**config.mk**
```make
export PLATFORM = asap7
export DESIGN_NAME = time_keeper
export DESIGN_NICKNAME = d
export VERILOG_FILES = /design/src/rtl/time_keeper.sv
export SDC_FILE = /design/constraint.sdc
export NUM_CORES = 1
export LEC_CHECK = 0
export ABC_AREA = 1
export BUFFER_PORTS_ARGS = -buffer_cell BUFx3_ASAP7_75t_R
export CAP_MARGIN = 15
export CORE_MARGIN = 1
export CORE_UTILIZATION = 30
export CORNER = BC
export CTS_CLUSTER_SIZE = 14
export DETAILED_ROUTE_END_ITERATION = 8
export PLACE_DENSITY = 0.51
export SYNTH_ARGS = -nofsm -noshare
export SYNTH_HDL_FRONTEND = slang
export SYNTH_SLANG_ARGS = --single-unit
```
**constraint.sdc**
```tcl
# times in ps, capacitances in fF
create_clock -name clk -period 300 [get_ports clk]
set_input_delay 45 -clock clk [delete_from_list [all_inputs] [get_ports clk]]
set_output_delay 45 -clock clk [all_outputs]
set_load 2 [all_outputs]
```
**src/rtl/time_keeper.sv**
```systemverilog
// Time-of-day register: hh:mm:ss driven by an internal 1 Hz prescaler, plus hour/minute edit buttons.
// Optional macro AUTO_REPEAT_EN adds hold-to-repeat on both edit buttons.
module time_keeper #(
    parameter int TICK_DIV      = 100_000_000,
    parameter int HOLD_CYCLES   = 50_000_000,
    parameter int REPEAT_CYCLES = 25_000_000
) (
    input  logic        clk,
    input  logic        reset,
    input  logic        enable,
    input  logic [1:0]  edit_btns,
    output logic [16:0] time_out,
    output logic        sec_tick
);

    localparam int PW = (TICK_DIV > 2) ? $clog2(TICK_DIV) : 1;
    localparam logic [PW-1:0] TERM = PW'(TICK_DIV - 1);

    if (TICK_DIV < 2 || HOLD_CYCLES < 1 || REPEAT_CYCLES < 1) begin : g_bad_param
        $error("time_keeper: TICK_DIV must be >= 2 and hold/repeat periods >= 1");
    end

    logic [4:0]    hh_reg, hh_next;
    logic [5:0]    mm_reg, mm_next;
    logic [5:0]    ss_reg, ss_next;
    logic [PW-1:0] presc_reg, presc_next;
    logic          tick_reg, tick_next;
    logic [1:0]    btn_prev_reg;
    logic [1:0]    edits;

`ifdef AUTO_REPEAT_EN
    localparam int HMAX = (HOLD_CYCLES > REPEAT_CYCLES) ? HOLD_CYCLES : REPEAT_CYCLES;
    localparam int HW   = $clog2(HMAX + 1);
`endif

    genvar gi;
    for (gi = 0; gi < 2; gi++) begin : g_btn
        logic rise;
        assign rise = edit_btns[gi] & ~btn_prev_reg[gi];
`ifdef AUTO_REPEAT_EN
        // Counter restarts at 1 on every generated edit; the first gap is HOLD, later gaps REPEAT.
        logic [HW-1:0] hold_cnt_reg;
        logic          repeating_reg;
        logic          fire;
        assign fire = edit_btns[gi] & ~rise &
                      ((~repeating_reg & (hold_cnt_reg == HW'(HOLD_CYCLES))) |
                       ( repeating_reg & (hold_cnt_reg == HW'(REPEAT_CYCLES))));

        always_ff @(posedge clk or negedge reset) begin
            if (!reset) begin
                hold_cnt_reg  <= '0;
                repeating_reg <= 1'b0;
            end else if (!edit_btns[gi]) begin
                hold_cnt_reg  <= '0;
                repeating_reg <= 1'b0;
            end else if (rise) begin
                hold_cnt_reg  <= HW'(1);
                repeating_reg <= 1'b0;
            end else if (fire) begin
                hold_cnt_reg  <= HW'(1);
                repeating_reg <= 1'b1;
            end else begin
                hold_cnt_reg  <= hold_cnt_reg + HW'(1);
            end
        end
        assign edits[gi] = rise | fire;
`else
        assign edits[gi] = rise;
`endif
    end

    logic [4:0] hh_inc;
    logic [5:0] mm_inc;
    logic [5:0] ss_inc;
    assign hh_inc = (hh_reg >= 5'd23) ? 5'd0 : hh_reg + 5'd1;
    assign mm_inc = (mm_reg >= 6'd59) ? 6'd0 : mm_reg + 6'd1;
    assign ss_inc = (ss_reg >= 6'd59) ? 6'd0 : ss_reg + 6'd1;

    always_comb begin
        hh_next    = hh_reg;
        mm_next    = mm_reg;
        ss_next    = ss_reg;
        presc_next = presc_reg;
        tick_next  = 1'b0;
        if (|edits) begin
            // Edits take priority; a coinciding second advance is dropped.
            presc_next = '0;
            if (edits[1]) hh_next = hh_inc;
            if (edits[0]) begin
                mm_next = mm_inc;
                ss_next = 6'd0;
            end
        end else if (enable) begin
            if (presc_reg == TERM) begin
                presc_next = '0;
                tick_next  = 1'b1;
                ss_next    = ss_inc;
                if (ss_reg >= 6'd59) begin
                    mm_next = mm_inc;
                    if (mm_reg >= 6'd59) hh_next = hh_inc;
                end
            end else begin
                presc_next = presc_reg + PW'(1);
            end
        end
    end

    always_ff @(posedge clk or negedge reset) begin
        if (!reset) begin
            hh_reg       <= '0;
            mm_reg       <= '0;
            ss_reg       <= '0;
            presc_reg    <= '0;
            tick_reg     <= 1'b0;
            btn_prev_reg <= '0;
        end else begin
            hh_reg       <= hh_next;
            mm_reg       <= mm_next;
            ss_reg       <= ss_next;
            presc_reg    <= presc_next;
            tick_reg     <= tick_next;
            btn_prev_reg <= edit_btns;
        end
    end

    assign time_out = {hh_reg, mm_reg, ss_reg};
    assign sec_tick = tick_reg;

endmodule
```
# Yosys cells after proc, flatten, opt, wreduce, memory -nomap -nowiden
# Cells that the tools add are included.
dict set report totals {
  wordCells 52
  output_inout_bits 18
  ff_bits 47
  in_bits 5
}
dict set report op_classes {
  n_eq_ne 3
  reduce_logical 8
  add_sub_neg 4
  mux 24
  bitwise 4
  n_lt_le_gt_ge 3
}
# operator count
set ops {}
lappend ops {{$mux 27} 3}
lappend ops {{$mux 6} 11}
lappend ops {{$mux 5} 7}
lappend ops {{$add 27x1->27 const B} 1}
lappend ops {{$eq 27x27->1 const B} 1}
lappend ops {{$add 6x1->6 const B} 2}
lappend ops {{$ge 6x6->1 const B} 2}
lappend ops {{$reduce_bool 2->1} 4}
lappend ops {{$add 5x1->5 const B} 1}
lappend ops {{$ge 5x5->1 const B} 1}
lappend ops {{$reduce_and 5->1} 1}
lappend ops {{$ne 2x2->1 const B} 2}
lappend ops {{$reduce_and 4->1} 1}
lappend ops {{$mux 1} 3}
lappend ops {{$reduce_and 3->1} 1}
lappend ops {{$and 1x1->1} 2}
lappend ops {{$not 1->1} 2}
lappend ops {{$reduce_or 2->1} 1}

# Logic depth before layout (Yosys ltp)
# Gate-level depths: netlist of run 1.
dict set report depth {
  ltp_word 7
  depth_mapped 10
}

# Worst setup path after synthesis of run 1
# OpenSTA, ideal clock, no wires.
dict set report synth_path {
  path_kind {register -> register}
  from {register presc_reg[0]}
  to {register mm_reg[3]}
  arrival_time_ps 203.2
  synth_period_minus_slack_ps 218.2
  setup_ps 15.0
  stages_incl_launch_ff 10
  required_ps 285.0
  path_slack_ps 81.8
  path_buffers 1
  path_cell_list {DFFASRHQNx1 NOR2x2 NAND2x2 NOR2x2 NAND2x2 OAI21x1 NAND2x2 BUFx6f OAI21x1 NAND2x2}
}
dict set report synth_via {
  elab_chain_cells 3
}
# element line_no
set synth_lines {}
lappend synth_lines {{start: declaration} 26} ;# logic [PW-1:0] presc_reg, presc_next;
lappend synth_lines {{start signal: assignment} 120} ;# presc_reg <= presc_next;
lappend synth_lines {{$eq 27x27->1} 94} ;# if (presc_reg == TERM) begin
lappend synth_lines {{$reduce_bool 2->1 (no line)} -}
lappend synth_lines {{$reduce_and 4->1 (no line)} -}
lappend synth_lines {{end signal: assignment} 118} ;# mm_reg <= mm_next;
lappend synth_lines {{end: declaration} 24} ;# logic [5:0] mm_reg, mm_next;
# Every way passes these cells.
# A chain may end at the register's enable or synchronous reset.

# Worst setup path in the final report of run 1
dict set report layout_path {
  from {register presc_reg[0]}
  to {register ss_reg[2]}
}
dict set report layout_via {
  elab_chain_cells 3
}
# element line_no
set layout_lines {}
lappend layout_lines {{$eq 27x27->1} 94}
lappend layout_lines {{$reduce_bool 2->1 (no line)} -}
lappend layout_lines {{$reduce_and 3->1 (no line)} -}
lappend layout_lines {{end signal: assignment} 119} ;# ss_reg <= ss_next;
lappend layout_lines {{end: declaration} 25} ;# logic [5:0] ss_reg, ss_next;
# Every way passes these cells.

==> metrics.txt, run 1 <==
filler cell count=815; DR WL M3=487 um; # Post-CTS Setup Buffers=0; class of the most critical setup path=reg2reg; grt total ovfl=0; IO Port Bufs=22; RSZ-0062 raised after global routing=no; clock skew=3.58 ps; post-synthesis sequential area ratio=35.3%; pre-CTS WS=56.8 ps; largest net degree at the start of global routing=48; gpl congestion=0.528; synthesis-stage register bit count=47; status=finished, final reports clean; Setup WS post-layout=55.6 ps; synthesized cell area=50.5 um^2; n_diodes=0; Initial Util=30.8%; hold-fix buffer count after cts=2; Hold Violations, Final=0; WL M2=422 um; Row Count=47; Root Buffer=BUFx4; Boundary Pins=23; PwrDens=8930 nW/um^2; Post-Syn Instances=383; Worst-Margin Slew=130 ps; DRT antenna net count=0; max cap viols=0; area grow syn2layout=15.0%; CTS sink count=47; Netlist cell types=32; max FFs per register=27; Chip Width=15.0 um; Min-Delay Path Class=in2reg; worst path required time=331 ps; clock latency at the later pin of the worst-skew pair=46 ps; DR pass1 iterations=4; first-pass GRT wire length=1600 um; Worst setup EP type=register; PostCTS Resize Cnt=0; CTS buffer count=5; total negative slack=0 ps; CP Max Fanout=12; WL/cell=1.78 um; core area=164 um^2; DRT iter0 DRCs=44; post-DP HPWL=743 um; f_max=4090 MHz; headroom to the max-slew limit=59.4%; share of post-route cells with drive strength above 1=26.1%; DIE AREA=224 um^2; syn avg cell area=0.132 um^2; critical path launch point type=register; VDD IR-drop max=0.00331 V; GRT Util Overall=5.56%; Longest Clk Path Bufs=2; vias post-DR=3396; area of the multi-input gates=29.3 um^2; final wirelength=986 um; yosys warns=1; register area=17.8 um^2; Final nets=464; CTS tree=built; Die Y=15.0 um; DRC=0; ys async rst share=100%; min cycle time layout=244 ps; static leakage=28.7 nW; CTS H-tree lvls=2; vias in the first global route=3135; fin crit share=81.5%; Critical Path AT=276 ps; M4 WL=46 um; Setup violations, final=0; Final Max Tran Viols=0; Clk pin slew, worst setup/hold paths=21 ps; Synth Flop Type=DFFASRHQNx1; Vias/cell=6.13
==> logic make-up after synthesis <==
kind of cell / after synthesis / share of synthesized area [%]
AND/OR/NAND/NOR: 198 / 40.6
AO/OA/AOI/OAI: 67 / 15.0
buffers and inverters: 62 / 6.56
flip-flops: 47 / 35.3
XOR/XNOR: 8 / 2.54
other: 1 / 0.0866
==> area by class of cell <==
class | instances | area share (%)
Sequential cell | 47 | 30.7
Tie cell | 47 | 3.54
Inverter | 57 | 4.79
Timing Repair Buffer | 28 | 4.17
Clock inverter | 1 | 0.151
Multi-Input combinational cell | 273 | 50.5
Clock buffer | 7 | 1.48
Tap cell | 94 | 4.72
==> critical path, stage by stage, from the launching register on <==
cell         delay [ps]
DFFASRHQNx1          56
NOR2x2               19
NAND2x2              18
NOR2x2               20
NAND2x2              13
OAI21x1              30
NAND2x2              44
OAI21x1              16
NAND2x2              11
==> power breakdown <==
group	internal, mW	total (mW)	leakage [nW]	switching [mW]
registers	0.165	0.182	4.81	0.0167
logic	0.0757	0.181	23.1	0.105
clock network	0.0722	0.156	0.750	0.0837
==> metrics by stage <==
step	power, mW	hold WS (ps)	cells	instance area, um^2	utilization, %
after detailed placement	0.369	40.7	544	57.0	34.8
after global placement	0.368	40.4	544	57.0	34.8
final	0.519	8.47	554	58.1	35.5
after CTS	0.526	7.01	554	58.1	35.5
after floorplan	0.329	28.1	429	52.5	-
after global routing	0.541	5.84	554	58.1	35.5
==> final timing paths <==
kind	from	end	slack (ps)	cells after the start
min in group asynchronous	reset	sec_tick$_DFF_PN0_	12	1
max in group asynchronous	reset	ss_reg[0]$_DFFE_PN0P_	259	1
hold / removal	edit_btns[1]	btn_prev_reg[1]$_DFF_PN0_	8	2
setup reg to reg	presc_reg[0]$_DFFE_PN0P_	ss_reg[2]$_DFFE_PN0P_	56	8
setup / recovery	presc_reg[0]$_DFFE_PN0P_	ss_reg[2]$_DFFE_PN0P_	56	8
hold reg to reg	presc_reg[26]$_DFFE_PN0P_	presc_reg[26]$_DFFE_PN0P_	41	1
==> cell usage after synthesis (all sizes together), types with 8 or more instances <==
| cell type | n | share of area [%] |
|---|---|---|
| AND2 | 16 | 3.0 |
| AND3 | 21 | 3.6 |
| AO21 | 8 | 1.4 |
| AOI21 | 12 | 2.8 |
| DFFASRHQN | 47 | 35 |
| INV | 57 | 5.5 |
| NAND2 | 79 | 16 |
| NAND3 | 10 | 3.2 |
| NOR2 | 53 | 10 |
| NOR3 | 11 | 3.5 |
| OA21 | 16 | 3.2 |
| OAI21 | 25 | 5.8 |
==> placed cells by master (no fill, tap or decap), types with 11 or more instances in the layout <==
cell and count:
INVx1 41, NAND2x1 62, NAND2x2 17, DFFASRHQNx1 47, AOI21x1 12, TIEHIx1 47
BUFx3 26, OAI21x1 25, AND3x1 21, NOR3x1 11, NOR2x1 46, INVx2 13
OA21x2 16, AND2x2 14
==> metal layers <==
| metal | global-route usage [%] | vias to the layer above | share of wire [%] |
|---|---|---|---|
| M5 | 1.95 | 3 | 2.6 |
| M1 | - | 1321 | - |
| M6 | 0 | 0 | 0.30 |
| M4 | 1.35 | 19 | 4.7 |
| M2 | 13.0 | 1935 | 43 |
| M7 | 0 | - | 0 |
| M3 | 10.8 | 118 | 49 |
(Power assumes the default switching activity.)
==> run 2: changes to the inputs <==
PLACE_DENSITY = 0.53   (was 0.51)
clock period = 220 ps   (was 300 ps; I/O delays follow)
==> run 2 against run 1 <==
Against the previous run: critical path depth up 1; maximum frequency up 16%; non-clock buffer count up 17; via count up 0.80%; count of clock-buffer cells in the layout unchanged; worst hold slack worse by 6.0 ps; cell area up 2.6%; clock skew down 0.81 ps; sequential share of layout area down 0.78 points; critical endpoint is now mm_reg[5]$_DFFE_PN0P_; largest power group is now combinational cells.
==> metrics.txt, run 2 (synthesized netlist as in run 1, its figures left out) <==
grt total ovfl=0; static leakage=30.5 nW; min cycle time layout=211 ps; DR pass1 iterations=4; Boundary Pins=23; PwrDens=12200 nW/um^2; Final Max Tran Viols=0; CP Max Fanout=12; internal power=0.443 mW; Critical Path AT=242 ps; vias in the first global route=3234; critical path launch point type=register; Longest Clk Path Bufs=2; worst path required time=252 ps; Hold Violations, Final=0; Setup WS post-layout=9.29 ps; NetSw=0.281 mW; Cell Count, Final, Fillers Out=571; max cap viols=0; Final nets=481; class of the most critical setup path=reg2reg; total negative slack=0 ps; DRT antenna net count=0; gpl congestion=0.539; n_diodes=0; first-pass GRT wire length=1590 um; DRT iter0 DRCs=40; Vias/cell=5.99; Die Y=15.0 um; CTS sink count=47; Combinational Power Share=35.2%; vias post-DR=3423; fin util=36.4%; Worst-Margin Slew=119 ps; DRC=0; clock skew=2.77 ps; switching part of the total=38.8%; final wirelength=986 um; GRT Util Overall=5.56%; most common cell after layout, fill and taps aside=NAND2x1; Seq pwr share=34.1%; clock network fraction of total power=30.6%; Worst setup EP type=register; WL/cell=1.73 um; status=finished, final reports clean; Min-Delay Path Class=in2reg; most frequent cells in the layout=62 x NAND2x1, 47 x DFFASRHQNx1, 47 x TIEHIx1, 46 x NOR2x1, 41 x BUFx3; core area=164 um^2; f_max=4750 MHz; Row Count=47; Initial Util=30.8%; Root Buffer=BUFx4; fin crit share=95.8%; max FFs per register=27; Chip Width=15.0 um; Setup violations, final=0; pre-CTS WS=5.38 ps; placed cells=557; CTS H-tree lvls=2; share of post-route cells with drive strength above 1=28.9%; CTS tree=built; Clk pin slew, worst setup/hold paths=21 ps; largest net degree at the start of global routing=48; DIE AREA=224 um^2; RSZ-0062 raised after global routing=no; post-DP HPWL=746 um; area grow syn2layout=18.0%; IO Port Bufs=22; headroom to the max-slew limit=62.8%; VDD IR-drop max=0.00535 V; CTS buffer count=5; clock latency at the later pin of the worst-skew pair=45 ps
[run 2: cell count changes in the layout (fill, tap and decap cells not counted)]
cell and delta:
INVx2 +1, BUFx12 +1, INVx3 +1, BUFx2 +2
INVx4 -1, INVx1 -1, BUFx3 +15, BUFx8 -1
[run 2: power by group through the flow]
stage	logic [mW]	clock network, mW	registers, mW
detailed placement	0.255	0	0.255
global placement	0.254	0	0.254
CTS	0.257	0.228	0.248
finish	0.255	0.222	0.247
floorplan	0.195	0	0.253
global route	0.270	0.237	0.249
[run 2: path summary, 6_finish.rpt]
check | from | end | slack [ps] | cells after the start
max reg2reg | presc_reg[9]$_DFFE_PN0P_ | mm_reg[5]$_DFFE_PN0P_ | 9 | 9
min reg2reg | presc_reg[26]$_DFFE_PN0P_ | presc_reg[26]$_DFFE_PN0P_ | 41 | 1
min | enable | sec_tick$_DFF_PN0_ | 2 | 2
max | presc_reg[9]$_DFFE_PN0P_ | mm_reg[5]$_DFFE_PN0P_ | 9 | 9
min in group asynchronous | reset | sec_tick$_DFF_PN0_ | 3 | 1
max in group asynchronous | reset | hh_reg[4]$_DFFE_PN0P_ | 192 | 1
[run 2: cell type report]
| type | instances | area [um^2] |
|---|---|---|
| Timing Repair Buffer | 45 | 3.88 |
| Fill cell | 828 | 104 |
| Tie cell | 47 | 2.06 |
| Multi-Input combinational cell | 273 | 29.3 |
| Inverter | 57 | 2.80 |
| Sequential cell | 47 | 17.8 |
| Tap cell | 94 | 2.74 |
| Clock inverter | 1 | 0.0729 |
| Clock buffer | 7 | 0.919 |
[run 2: worst max-delay path: stages, from the launching register on]
cell         delay, ps
DFFASRHQNx1         58
NAND2x1             21
INVx1                9
NAND2x1             10
NOR2x1              10
NAND2x1             12
OAI21x1             16
NAND2x2             32
OAI21x1             15
NAND2x2             11
[run 2: through the flow]
step	cell area, um^2	hold WS (ps)	total power, mW
3_3_place_gp	58.1	34.1	0.508
3_5_place_dp	58.1	34.2	0.509
5_1_grt	59.6	1.42	0.756
2_1_floorplan	52.5	16.1	0.448
4_1_cts	59.4	1.88	0.733
6_report	59.6	2.45	0.724
[run 2: metal layers]
layer | global-route usage, % | wire length (um)
M3 | 11.2 | 494
M2 | 12.6 | 408
M7 | 0 | 0
M5 | 2.02 | 29
M4 | 1.28 | 54
M6 | 0 | 0
[run 2: timing repair]
item                       CTS  global route
setup buffers                0             2
hold endpoints to repair     2             0
hold buffers                 4             0
setup endpoints to repair    0            10
gates resized for setup      0             1
==> run 3: changes to the inputs <==
PLACE_DENSITY = 0.51   (was 0.53)
clock period = 240 ps   (was 220 ps; I/O delays follow)
==> run 3 against run 2 <==
Against the previous run: non-clock buffer count is 11 lower; cell area is 1.8% lower; clock skew is 0.31 ps higher; routed wire length decreased by 1.0%; die area unchanged; sequential power decreased by 8%; combinational power down 11%; clock power fell by 18%; global-route usage rose by 0.072 points; register-to-register slack better by 4 ps; worst hold slack improved by 2.1 ps; worst setup slack improved by 4.2 ps; highest routed layer unchanged.
==> metrics.txt, run 3 (synthesized netlist as in run 1, its figures left out) <==
Clk pin slew, worst setup/hold paths=21 ps; CTS tree=built; status=finished, final reports clean; max FFs per register=27; worst path required time=272 ps; GRT Max-Usage Layer=M2; VDD IR-drop max=0.00356 V; Final nets=470; most common cell after layout, fill and taps aside=NAND2x1; Hold Violations, Final=0; clock latency at the later pin of the worst-skew pair=45 ps; Global Route M4 Usage=1.17%; DRC=0; total negative slack=0 ps; grt total ovfl=0; Worst setup EP type=register; hold-fix buffer count after cts=4; Setup violations, final=0; Critical Path AT=259 ps; Initial Util=30.8%; Setup WS post-layout=13.5 ps; vias post-DR=3327; PwrDens=10900 nW/um^2; CTS H-tree lvls=2; Final Max Tran Viols=0; Vias/cell=5.94; DRT antenna net count=0; PostCTS Resize Cnt=0; f_max=4410 MHz; min cycle time layout=227 ps; Chip Width=15.0 um; CP Max Fanout=6; Worst Hold Slack=4.55 ps; Die Y=15.0 um; fin crit share=94.4%; most frequent cells in the layout=62 x NAND2x1, 47 x DFFASRHQNx1, 47 x TIEHIx1, 46 x NOR2x1, 41 x INVx1; DRT iter0 DRCs=61; critical path launch point type=register; Reg2Reg Setup Slack=13 ps; vias in the first global route=3220; Final Instance Area=58.5 um^2; Boundary Pins=23; Cell Count, Final, Fillers Out=560; WL/cell=1.74 um; max cap viols=0; CP Cell Sequence=NOR2x2 -> NAND2x2 -> NOR2x2 -> NAND2x1 -> INVx1 -> NAND2x1 -> NOR2x1 -> XOR2x2 -> NOR2x1; RSZ-0062 raised after global routing=no; CP max stage delay=56 ps; filler cell count=827; class of the most critical setup path=reg2reg; DIE AREA=224 um^2; Min-Delay Path Class=in2async; first-pass GRT wire length=1630 um; placed cells=548; GRT Util Overall=5.64%; IO Port Bufs=22; slowest CP cell=DFFASRHQNx1; Worst-Margin Slew=121 ps; Root Buffer=BUFx4; post-DP HPWL=737 um; area grow syn2layout=15.9%; gpl congestion=0.538; final wirelength=976 um; post-placement cell area=57.3 um^2; Longest Clk Path Bufs=2; fin util=35.7%; headroom to the max-slew limit=62.1%; clock skew=3.08 ps; crit path from=presc_reg[0]$_DFFE_PN0P_; CTS buffer count=5; Row Count=47; DR pass1 iterations=3; pre-CTS WS=18.7 ps; n_diodes=0; largest net degree at the start of global routing=48; Reg-to-Reg Start=presc_reg[0]$_DFFE_PN0P_; core area=164 um^2; grt M2 use=13.2%; Pwr Total=0.638 mW; CTS sink count=47; share of post-route cells with drive strength above 1=27.0%; # Post-CTS Setup Buffers=0; static leakage=29.0 nW; GR Util M3=11.3%
run 3: critical path, delay by kind of cell, from the launching register on:
family                 cells  cell delay, ps
flip-flops                 1              56
buffers and inverters      1              18
XOR/XNOR                   1              24
AND/OR/NAND/NOR            7             114
run 3: power breakdown:
| part | switching [mW] | internal, mW |
|---|---|---|
| sequential | 0.0211 | 0.206 |
| clock | 0.107 | 0.0752 |
| combinational | 0.132 | 0.0968 |
| total | 0.260 | 0.378 |
run 3: final timing paths:
| kind | to | cells past startpoint |
|---|---|---|
| setup / recovery | presc_reg[14]$_DFFE_PN0P_ | 9 |
| hold / removal | sec_tick$_DFF_PN0_ | 1 |
| setup reg to reg | presc_reg[14]$_DFFE_PN0P_ | 9 |
| hold reg to reg | presc_reg[26]$_DFFE_PN0P_ | 1 |
| max in group asynchronous | hh_reg[2]$_DFFE_PN0P_ | 1 |
| min in group clk | sec_tick$_DFF_PN0_ | 2 |
run 3: cell type report:
cell class | count | area (um^2) | share of cell area (%)
inverter | 57 | 2.78 | 4.76
clock buffer | 6 | 0.685 | 1.17
sequential | 47 | 17.8 | 30.5
clock inverter | 2 | 0.190 | 0.324
timing repair buffer | 34 | 2.92 | 4.98
tap | 94 | 2.74 | 4.68
tie | 47 | 2.06 | 3.51
multi-input combinational | 273 | 29.3 | 50.1
run 3: metal layers:
layer	share of wire (%)	vias up	wire, um
M1	-	1333	-
M2	43	1880	424
M3	50	96	484
M4	4.3	18	42
M5	2.4	0	23
M6	0	0	0
M7	0	-	0
